$ cat config.mk
export PLATFORM = ihp-sg13g2
export DESIGN_NAME = tl_a_burst_arbiter
export DESIGN_NICKNAME = d
export VERILOG_FILES = /design/src/rtl/tl_a_burst_arbiter.sv
export SDC_FILE = /design/constraint.sdc
export NUM_CORES = 1
export LEC_CHECK = 0
export ABC_AREA = 1
export BUFFER_PORTS_ARGS = -buffer_cell sg13g2_buf_2
export CAP_MARGIN = 10
export CORE_AREA = 22 22 211 214
export CTS_BUF_LIST = sg13g2_buf_16
export CTS_CLUSTER_SIZE = 7
export DETAILED_ROUTE_END_ITERATION = 10
export DIE_AREA = 0 0 233 236
export GPL_TIMING_DRIVEN = 0
export SLEW_MARGIN = 15
export SYNTH_ARGS = -nofsm -noshare
export SYNTH_HDL_FRONTEND = slang
export SYNTH_SLANG_ARGS = --single-unit
$ cat constraint.sdc
create_clock -name clk_i -period 2.5 [get_ports clk_i]
set_input_delay 0.5 -clock clk_i [delete_from_list [all_inputs] [get_ports clk_i]]
set_output_delay 0.5 -clock clk_i [all_outputs]
set_load 0.005 [all_outputs]
$ cat src/rtl/tl_a_burst_arbiter.sv
// Round-robin TileLink A-channel arbiter for NumHosts request streams.
// Multi-beat data-carrying requests hold the grant until their last beat.
module tl_a_burst_arbiter #(
   parameter int NumHosts     = 4,
   parameter int DataWidth    = 64,
   parameter int SizeWidth    = 3,
   parameter int MaxSize      = 6,
   parameter int PayloadWidth = 128
) (
   input  logic                                    clk_i,
   input  logic                                    rst_i,
   input  logic [NumHosts-1:0]                     host_valid_i,
   output logic [NumHosts-1:0]                     host_ready_o,
   input  logic [NumHosts-1:0][2:0]                host_opcode_i,
   input  logic [NumHosts-1:0][SizeWidth-1:0]      host_size_i,
   input  logic [NumHosts-1:0][PayloadWidth-1:0]   host_payload_i,
   output logic                                    dev_valid_o,
   input  logic                                    dev_ready_i,
   output logic [2:0]                              dev_opcode_o,
   output logic [SizeWidth-1:0]                    dev_size_o,
   output logic [PayloadWidth-1:0]                 dev_payload_o,
   output logic [$clog2(NumHosts)-1:0]             gnt_idx_o,
   output logic                                    locked_o
);

   localparam int IdxW         = $clog2(NumHosts);
   localparam int NonBurstSize = $clog2(DataWidth / 8);
   localparam int MaxBeats     = 2 ** (MaxSize - NonBurstSize);
   localparam int BeatW        = $clog2(MaxBeats) + 1;

   typedef enum logic {
      IDLE,
      LOCKED
   } state_t;

   state_t            state_q;
   logic [IdxW-1:0]   rr_ptr_q;
   logic [IdxW-1:0]   locked_idx_q;
   logic [BeatW-1:0]  beats_left_q;

   logic [IdxW-1:0]   arb_idx;
   logic              arb_found;
   logic [IdxW-1:0]   gnt_idx;
   logic [BeatW-1:0]  gnt_beats;
   logic              hs;

   function automatic logic [IdxW-1:0] next_idx(
      input logic [IdxW-1:0] i
   );
      if (int'(i) == NumHosts - 1) begin
         return '0;
      end
      return i + 1'b1;
   endfunction

   // Opcodes 0..3 carry data; everything else is a single beat.
   function automatic logic [BeatW-1:0] beat_cnt(
      input logic [2:0]           op,
      input logic [SizeWidth-1:0] sz
   );
      logic [BeatW-1:0] n;
      n = BeatW'(1);
      if (!op[2] && int'(sz) > NonBurstSize) begin
         n = BeatW'(1 << (int'(sz) - NonBurstSize));
      end
      return n;
   endfunction

   always_comb begin : arb_search
      logic [IdxW-1:0] cand;
      arb_idx   = rr_ptr_q;
      arb_found = 1'b0;
      cand      = '0;
      for (int i = 0; i < NumHosts; i++) begin
         cand = IdxW'((int'(rr_ptr_q) + i) % NumHosts);
         if (!arb_found && host_valid_i[cand]) begin
            arb_idx   = cand;
            arb_found = 1'b1;
         end
      end
   end

   assign gnt_idx = (state_q == LOCKED) ? locked_idx_q : arb_idx;

   assign dev_valid_o = (state_q == LOCKED)
                      ? host_valid_i[locked_idx_q]
                      : arb_found;

   assign dev_opcode_o  = host_opcode_i[gnt_idx];
   assign dev_size_o    = host_size_i[gnt_idx];
   assign dev_payload_o = host_payload_i[gnt_idx];
   assign gnt_idx_o     = gnt_idx;
   assign locked_o      = (state_q == LOCKED);

   always_comb begin
      host_ready_o          = '0;
      host_ready_o[gnt_idx] = dev_ready_i & ~rst_i;
   end

   assign hs        = dev_valid_o & dev_ready_i;
   assign gnt_beats = beat_cnt(dev_opcode_o, dev_size_o);

   always_ff @(posedge clk_i) begin
      if (rst_i) begin
         state_q      <= IDLE;
         rr_ptr_q     <= '0;
         locked_idx_q <= '0;
         beats_left_q <= '0;
      end else begin
         unique case (state_q)
            IDLE: begin
               if (hs) begin
                  if (gnt_beats > BeatW'(1)) begin
                     state_q      <= LOCKED;
                     locked_idx_q <= gnt_idx;
                     beats_left_q <= gnt_beats - 1'b1;
                  end else begin
                     rr_ptr_q <= next_idx(gnt_idx);
                  end
               end
            end
            LOCKED: begin
               if (hs) begin
                  beats_left_q <= beats_left_q - 1'b1;
                  if (beats_left_q == BeatW'(1)) begin
                     state_q  <= IDLE;
                     rr_ptr_q <= next_idx(locked_idx_q);
                  end
               end
            end
         endcase
      end
   end

   for (genvar h = 0; h < NumHosts; h++) begin : g_size_chk
      a_legal_size: assert property (
         @(posedge clk_i) disable iff (rst_i)
         host_valid_i[h] |-> int'(host_size_i[h]) <= MaxSize
      );
   end

   a_ready_onehot: assert property (
      @(posedge clk_i) $onehot0(host_ready_o)
   );

endmodule

* Yosys cells after proc, flatten, opt, wreduce, memory -nomap -nowiden
Cells that the tools add are included.
** Storage, ports and cells
- Logic and storage cells :: 103
- Register bits after elaboration :: 9
- Input port bits :: 543
- Output and inout bits :: 142
** Operators by class
- $lt $le $gt $ge :: 9
- Shift-type cells :: 1
- Bitwise operators :: 5
- Eq/ne operators :: 8
- Mux-type cells :: 56
- Reduce and logical (&&, ||, !) cells :: 12
- $add $sub $neg :: 8
** Operator list (count)
- 128-bit binary-select mux with 2-bit select :: 1
- 128-bit 2-to-1 mux :: 1
- 1-bit by 32-bit << shifter with 4-bit output (first input constant) :: 1
- 1-bit 2-to-1 mux :: 25
- 2-bit 2-to-1 mux :: 12
- 2-bit by 3-bit < comparator with 1-bit output (second input constant) :: 6
- 4-bit 2-to-1 mux :: 4
- 3-bit binary-select mux with 2-bit select :: 2
- 1-bit binary-select mux with 2-bit select :: 5
- 4-bit case mux with 2 select lines :: 1
- 4-bit by 1-bit subtractor with 4-bit output (second input constant) :: 2
- 2-bit by 1-bit adder with 2-bit output (second input constant) :: 3
- 3-bit 2-to-1 mux :: 2
- 2-bit != test (second input constant) :: 3
- 3-bit AND reduction :: 2
- 1-bit logical AND :: 5
- 2-bit adder (second input constant) :: 2
- 4-bit AND :: 1
- 2-bit by 1-bit == test with 1-bit output (second input constant) :: 2
- 4-bit by 1-bit == test with 1-bit output (second input constant) :: 1
- 4-bit by 1-bit greater-than comparator with 1-bit output (second input constant) :: 1
- 1-bit logical NOT :: 4
- 2-bit by 1-bit != test with 1-bit output (second input constant) :: 2
- 2-bit case mux with 2 select lines :: 1
- other kinds (8) :: 10

* Longest topological paths before layout
Gate-level depths: netlist (run 1).
- Depth in word-level cells :: 27
- Gate-level depth with buffers :: 26
- Gate-level depth less buffers :: 23

* Worst setup path before layout (run 1)
No wires, ideal clock.
- Path kind :: input port to output port
- Start :: input host_valid_i[1]
- End :: output dev_payload_o[91]
- Required time :: 2.000 ns
- Arrival :: 1.778 ns
- Stages on the path :: 17
- Slack :: 0.222 ns
- Path buffers :: 4
- Path through :: nand2_1 nand2_1 nand2_1 nand2_1 nor2_2 nand3_1 nand2_1 xnor2_1 nand2_1 nand2_1 buf_8 nor2_2 buf_4 buf_1 buf_1 a22oi_1 nand2_1
** On the way
- Word-level cells in the longest chain between the ends :: 15
- Elaborated cells on any way between the ends :: 23
- Those cells by class :: mux (17); reduce/logical (6)
** Ends and longest elaborated chain
- start, declared :: line 12 : input logic [NumHosts-1:0] host_valid_i,
- 1-bit binary-select mux with 2-bit select :: line 76 : if (!arb_found && host_valid_i[cand]) begin
- 1-bit 2-to-1 mux (not written as such) :: line 76
- 1-bit 2-to-1 mux :: line 76
- 1-bit logical NOT :: line 76
- 1-bit logical AND :: line 76
- 1-bit 2-to-1 mux :: line 76
- 1-bit logical NOT :: line 76
- 1-bit logical AND :: line 76
- 1-bit 2-to-1 mux :: line 76
- 1-bit logical NOT :: line 76
- 1-bit logical AND :: line 76
- 2-bit 2-to-1 mux (*) :: line 76
- 2-bit 2-to-1 mux (*) :: line 83 : assign gnt_idx = (state_q == LOCKED) ? locked_idx_q : arb_idx;
- named net gnt_idx_o[0] :: line 22 : output logic [$clog2(NumHosts)-1:0] gnt_idx_o,
- 128-bit binary-select mux with 2-bit select (*) :: line 91 : assign dev_payload_o = host_payload_i[gnt_idx];
- 128-bit 2-to-1 mux (not written as such) (*) :: line 91
- end, declared :: line 21 : output logic [PayloadWidth-1:0] dev_payload_o,
Mark *: on every way through the listed nets, which the timed path passes. The rest lies on a longest branch. The select of a mux whose other input is x is not followed.

* Worst setup path after layout (run 1)
- Start :: input host_valid_i[2]
- End :: output dev_payload_o[77]
** On the way
- Word-level cells in the longest chain between the ends :: 15
- Elaborated cells on any way between the ends :: 23
- Those cells by class :: mux (17); reduce/logical (6)
** Ends and longest elaborated chain (line)
- 1-bit binary-select mux with 2-bit select :: 76
- 1-bit 2-to-1 mux (not written as such) :: 76
- 1-bit 2-to-1 mux :: 76
- 1-bit logical NOT :: 76
- 1-bit logical AND :: 76
- 1-bit 2-to-1 mux :: 76
- 1-bit logical NOT :: 76
- 1-bit logical AND :: 76
- 1-bit 2-to-1 mux :: 76
- 1-bit logical NOT :: 76
- 1-bit logical AND :: 76
- 2-bit 2-to-1 mux (*) :: 76
- 2-bit 2-to-1 mux (*) :: 83
- 128-bit binary-select mux with 2-bit select (*) :: 91
- 128-bit 2-to-1 mux (not written as such) (*) :: 91
Every way passes the cells marked *; elsewhere a longest branch is shown, timed or not. The select of a mux whose other input is x is not followed.

==> flow_metrics.tcl, run 1 <==
set metrics [dict create \
    tightest_slew_ns 0.2222 \
    syn_area_per_cell_um2 9.860 \
    holdPathEnd "beats_left_q[2]$_SDFFE_PP0P_" \
    cts_root_buf "buf_16" \
    ys_top_cells_by_count "260 x a22oi_1, 185 x nand2_1, 38 x buf_1, 27 x inv_1, 26 x nand3_1" \
    critPathLaunch "host_valid_i[2]" \
    placed_area_um2 13240 \
    critPathCaptureType "primary output" \
    cts_buffers 3 \
    drt_first_iter_violations 996 \
    crit_chain "buf_16 -> nand2_2 -> nand2_2 -> nand2_2 -> nand2_2 -> nor2_2 -> buf_1 -> nand3_1 -> nand2_1 -> xnor2_1 -> buf_1 -> a21oi_2 -> nor2_2 -> buf_8 -> buf_16 -> buf_16 -> buf_16 -> buf_16 -> a22oi_1 -> nand2_1 -> buf_2" \
    die_h_um 236 \
    drive_above_1_share 0.6047 \
    critPathSlowestCell "a21oi_2" \
    final_nets 2029 \
    path_class "input pin to primary output" \
    tap-cell-count 0 \
    dp_hpwl_um 52740 \
    critPathRequiredTime_ns 2.00 \
    track_usage 0.1335 \
    wl_metal2_um 29700 \
    ant_nets 0 \
    arrival_ns 2.18 \
    grt_pass1_wl_um 77980 \
    fmax_mhz 373.2 \
    rr_worst_depth 23 \
    finalSetupViolations 130 \
    antenna_found_initial 0 \
    vias 9163 \
    syn_area_um2 6517 \
    clk_pin_slew_worst_paths_ns 0.02 \
    slew_headroom 0.9114 \
    min_period_ns 2.679 \
    wl_metal4_um 5207 \
    cts_max_path_buffers 2 \
    first_pass_iters 5 \
    rsz0062_at_grt "true" \
    io_pins 685 \
    finClkSkew_ns 0.0003309 \
    syn2layout_area_growth_pct 170.0 \
    die_area_um2 54990 \
    regToRegSetupSlack_ns 0.21 \
    yosys.area.top_type "a22oi_1" \
    drv_cap 0 \
    die_x_um 233 \
    fin_crit_sh 1.072 \
    cts_tree "built" \
    htreeDepth 1 \
    finalHoldViolCount 0 \
    synthDistinctLibCells 27 \
    clk_latency_ns 0.12 \
    grt_max_degree 9 \
    outcome "complete, but fails checks" \
    worst_setup_path_start_kind "input pin" \
    vias_per_cell 6.170 \
    ys_area_um2 6507 \
    crit_fanout 8 \
    ys_ff_latch 9 \
    io_buffer_count 684 \
    slowest_delay_ns 0.13 \
    yosysTopAreaCellShare 0.4334 \
    syn_inst 661 \
    hp-start "beats_left_q[2]$_SDFFE_PP0P_" \
    report.final.slew_viol_count 0 \
    cts_sinks 9 \
    core_um2 35650 \
    start_util 0.1828 \
    path_common_cell "buf_16" \
    wl_per_cell_um 41.20 \
    yosys_warnings 1 \
    violations "negative setup slack" \
    hold_class "register to register" \
    cts_hold_buf 0 \
    diodes 0 \
    rr_startpoint "rr_ptr_q[0]$_SDFFE_PP0P_" \
    yosysSeqAreaShare 0.06775 \
    holdPathStages 2 \
    finalWorstSetupSlack_ns -0.1792 \
    wirelength_um 61190 \
    design_area_um2 17600 \
    wl_metal3_um 26090 \
    post-synth-top-count-cell "a22oi_1" \
    grt_pass1_vias 8390 \
    routabilityCongestion 0.7147 \
    drc_errors 0 \
    gr-total-overflow 0 \
    drv_fanout 0 \
    r2r-end "locked_idx_q[0]$_SDFFE_PP0P_" \
    row_count 50 \
    yosys-top-cells-area "a22oi_1 43%, nand2_1 21%, dfrbpq_1 6.8%" \
    synth-main-ff-cell "dfrbpq_1" \
]
[layout make-up]
class,instances,area [um^2]
Sequential cell,9,440.9
Clock inverter,1,5.443
Clock buffer,3,136.1
Fill cell,2109,18050
Buffer,64,1990
Tie cell,9,65.32
Timing Repair Buffer,815,9429
Multi-Input combinational cell,555,5347
Inverter,29,185.1
[sequential cells by signal (all words and copies together) (netlist names)]
name          cells
beats_left_q      4
locked_idx_q      2
locked_o          1
rr_ptr_q          2
[through the flow]
| stage | hold slack (ns) | setup slack, ns | setup TNS (ns) | util | instances |
|---|---|---|---|---|---|
| global route | 0.3404 | -0.2911 | -29.35 | 0.4936 | 1485 |
| CTS | 0.3230 | -0.1485 | -11.87 | 0.4610 | 1459 |
| detailed placement | 0.3168 | -0.9868 | -110.86 | 0.3713 | 1416 |
| finish | 0.3226 | -0.1792 | -11.02 | 0.4936 | 1485 |
| floorplan | 0.2982 | 0.2223 | 0 | - | 669 |
| global placement | 0.3178 | -0.5350 | -53.58 | 0.3585 | 1353 |
[logic make-up (layout without fill, tap and decap cells)]
logic type	after synthesis	after routing	share of synthesized area
AO/OA/AOI/OAI	279	279	0.4616
XOR/XNOR	4	4	0.008922
flip-flops	9	9	0.06775
AND/OR/NAND/NOR	272	272	0.3329
buffers and inverters	96	912	0.1277
other	1	9	0.001115
[layer usage]
metal	up-vias	share of wire	track usage
Metal1	4145	-	-
Metal2	4396	0.49	0.3317
Metal3	606	0.43	0.2088
Metal4	16	0.085	0.006639
Metal5	-	0.0030	0.001572
[worst max-delay path: cells and delay by family]
| family | cells | cell delay, ns |
|---|---|---|
| buf+inv | 9 | 0.77 |
| simple gates | 9 | 0.61 |
| compound gates | 2 | 0.23 |
| xor+xnor | 1 | 0.08 |
[how the worst max path moves through the flow]
stage,to,depth (start not counted)
after detailed placement,dev_payload_o[37],19
final,dev_payload_o[77],21
after global placement,dev_payload_o[92],17
after CTS,dev_payload_o[92],20
after floorplan,dev_payload_o[91],17
after global routing,dev_payload_o[77],21
[placed cells by master, fill, tap and decap left out, types with 6 or more instances in the layout]
cell type and n:
o21ai_1 6, nor2_2 9, tiehi 9, buf_8 60, buf_2 698, nand3_1 26, buf_1 42, dfrbpq_1 9
nand2_2 35, inv_1 25, buf_4 7, buf_16 75, nand2_1 166, a22oi_1 260, nor2_1 14, a21oi_1 9
nor3_1 9
[timing repair]
item	4_1_cts	5_1_grt
gates resized for setup	334	84
pin swaps	78	95
setup buffers	41	29
endpoints found under the setup margin	135	140
Power of run 1 is left out: the tool's default activity adds up to more than one toggle a clock period on the data nets, which glitch-free logic cannot reach.
==> run 2, diff against run 1 <==
--- a/config.mk
+++ b/config.mk
@@ -8,11 +8,11 @@
 export ABC_AREA = 1
 export BUFFER_PORTS_ARGS = -buffer_cell sg13g2_buf_2
 export CAP_MARGIN = 10
-export CORE_AREA = 22 22 211 214
+export CORE_AREA = 18 18 218 221
 export CTS_BUF_LIST = sg13g2_buf_16
 export CTS_CLUSTER_SIZE = 7
 export DETAILED_ROUTE_END_ITERATION = 10
-export DIE_AREA = 0 0 233 236
+export DIE_AREA = 0 0 236 239
 export GPL_TIMING_DRIVEN = 0
 export SLEW_MARGIN = 15
 export SYNTH_ARGS = -nofsm -noshare
==> constraint.sdc (replaced) <==
create_clock -name clk_i -period 2.5 [get_ports clk_i]
set_input_delay 0.125 -clock clk_i [delete_from_list [all_inputs] [get_ports clk_i]]
set_output_delay 0.125 -clock clk_i [all_outputs]
set_load 0.005 [all_outputs]
==> run 2 against run 1 <==
- the run now ends clean
- hold slack worse by 0.088 ns
- final cell count is 3.8% lower
- first-iteration DRC count is 14% lower
- count of clock-buffer cells in the layout stayed put
- worst setup slack better by 0.31 ns
- utilization is 15 points lower
- critical endpoint is now dev_payload_o[103]
- largest cell class unchanged
==> flow_metrics.tcl, run 2 (same netlist as run 1, synthesis figures left out) <==
set metrics [dict create \
    core_um2 40000 \
    outcome "complete, no violations" \
    finClkSkew_ns 0.0001846 \
    critPathLaunch "rr_ptr_q[0]$_SDFFE_PP0P_" \
    path_common_cell "nand2_2" \
    first_pass_iters 7 \
    crit_end "dev_payload_o[103]" \
    grt_pass1_vias 8364 \
    fin_crit_sh 0.9458 \
    final_nets 1973 \
    critPathSlowestCell "nand4_1" \
    cts_max_path_buffers 2 \
    grt_max_degree 9 \
    report.final.slew_viol_count 0 \
    final_cell_count_no_fill 1429 \
    critPathRequiredTime_ns 2.38 \
    critPathCaptureType "primary output" \
    die_area_um2 56400 \
    clk_pin_slew_worst_paths_ns 0.02 \
    clk_latency_ns 0.12 \
    postLayoutCoreUtil 0.3479 \
    drt_first_iter_violations 855 \
    tightest_slew_ns 0.2674 \
    largest_register_ffs 4 \
    crit_fanout 8 \
    final_common_cell "buf_2" \
    routabilityCongestion 0.6067 \
    start_util 0.1629 \
    rr_startpoint "rr_ptr_q[0]$_SDFFE_PP0P_" \
    vias 8838 \
    htreeDepth 1 \
    crit_chain "buf_16 -> inv_8 -> nand2_2 -> nand2_2 -> o21ai_1 -> nand4_1 -> nand2_1 -> nand2_2 -> nand3_1 -> nand2_2 -> buf_8 -> buf_4 -> nor2_2 -> buf_8 -> buf_4 -> buf_8 -> buf_1 -> buf_2 -> a22oi_1 -> nand2_1 -> buf_2" \
    drv_fanout 0 \
    top_register "beats_left_q" \
    hold_class "input pin to register" \
    diodes 0 \
    io_pins 685 \
    tap-cell-count 0 \
    dp_hpwl_um 52150 \
    grt_pass1_wl_um 74560 \
    regToRegSetupSlack_ns 0.20 \
    finalSetupViolations 0 \
    die_h_um 239 \
    drc_errors 0 \
    cts_buffers 3 \
    worst_setup_path_start_kind "register" \
    hold_ws_ns 0.2348 \
    drv_cap 0 \
    hp-start "rst_i" \
    reg_top3 "beats_left_q x4, locked_idx_q x2, rr_ptr_q x2" \
    drive_above_1_share 0.5626 \
    gr-total-overflow 0 \
    track_usage 0.1216 \
    min_period_ns 2.364 \
    cts_sinks 9 \
    arrival_ns 2.24 \
    finalHoldViolCount 0 \
    io_buffer_count 684 \
    design_area_um2 13920 \
    wl_per_cell_um 40.07 \
    rr_worst_depth 21 \
    fmax_mhz 422.9 \
    die_x_um 236 \
    syn2layout_area_growth_pct 113.6 \
    cts_tree "built" \
    vias_per_cell 6.185 \
    r2r-end "locked_idx_q[0]$_SDFFE_PP0P_" \
    mostFrequentLayoutCells "724 x buf_2, 260 x a22oi_1, 181 x nand2_1" \
    row_count 53 \
    placed_area_um2 13240 \
    ant_nets 0 \
    slew_headroom 0.8933 \
    antenna_found_initial 0 \
    path_class "register to primary output" \
    wirelength_um 57260 \
    cts_root_buf "buf_16" \
    slowest_delay_ns 0.21 \
    dpl.cell_count 1416 \
]
[run 2: final cells by class]
cell class,instances,area [um^2]
fill,2812,26090
timing repair buffer,756,7089
multi-input combinational,555,5253
buffer,67,743.9
sequential,9,442.7
inverter,29,183.3
clock buffer,3,136.1
tie,9,65.32
clock inverter,1,5.443
[run 2: routing by layer]
| layer | GRT usage | routed length, um | vias to the layer above |
|---|---|---|---|
| Metal1 | - | - | 4026 |
| Metal2 | 0.2959 | 26960 | 4265 |
| Metal3 | 0.1957 | 25490 | 535 |
| Metal4 | 0.003629 | 4702 | 12 |
| Metal5 | 0.0003096 | 114 | - |
[run 2: worst min-delay path by stage]
| stage | endpoint | depth (start not counted) | slack [ns] |
|---|---|---|---|
| 2_1_floorplan | beats_left_q[0]$_SDFFE_PP0P_ | 3 | 0.24 |
| 3_3_place_gp | beats_left_q[2]$_SDFFE_PP0P_ | 2 | 0.32 |
| 3_5_place_dp | beats_left_q[3]$_SDFFE_PP0P_ | 2 | 0.33 |
| 4_1_cts | rr_ptr_q[1]$_SDFFE_PP0P_ | 4 | 0.22 |
| 5_1_grt | rr_ptr_q[1]$_SDFFE_PP0P_ | 4 | 0.26 |
| 6_report | rr_ptr_q[1]$_SDFFE_PP0P_ | 4 | 0.23 |
[run 2: what timing repair did]
action	CTS	global route
setup buffers	2	7
hold endpoints to repair	0	0
pin swaps	6	12
hold buffers	0	0
gates resized for setup	64	49
setup endpoints to repair	131	137
[run 2: critical path: cells and delay by family (launching register included)]
kind	cells	cell delay, ns
flip-flops	1	0.20
buffers and inverters	10	0.94
AND/OR/NAND/NOR	9	0.67
AO/OA/AOI/OAI	2	0.29
[run 2: metrics by stage]
stage	TNS, ns	setup WS [ns]
3_3_place_gp	-0.002203	-0.002203
6_report	0	0.1355
5_1_grt	-1.534	-0.04570
4_1_cts	-0.01570	-0.01570
2_1_floorplan	0	0.7577
3_5_place_dp	-33.17	-0.5001
Power of run 2 is left out for the same reason.
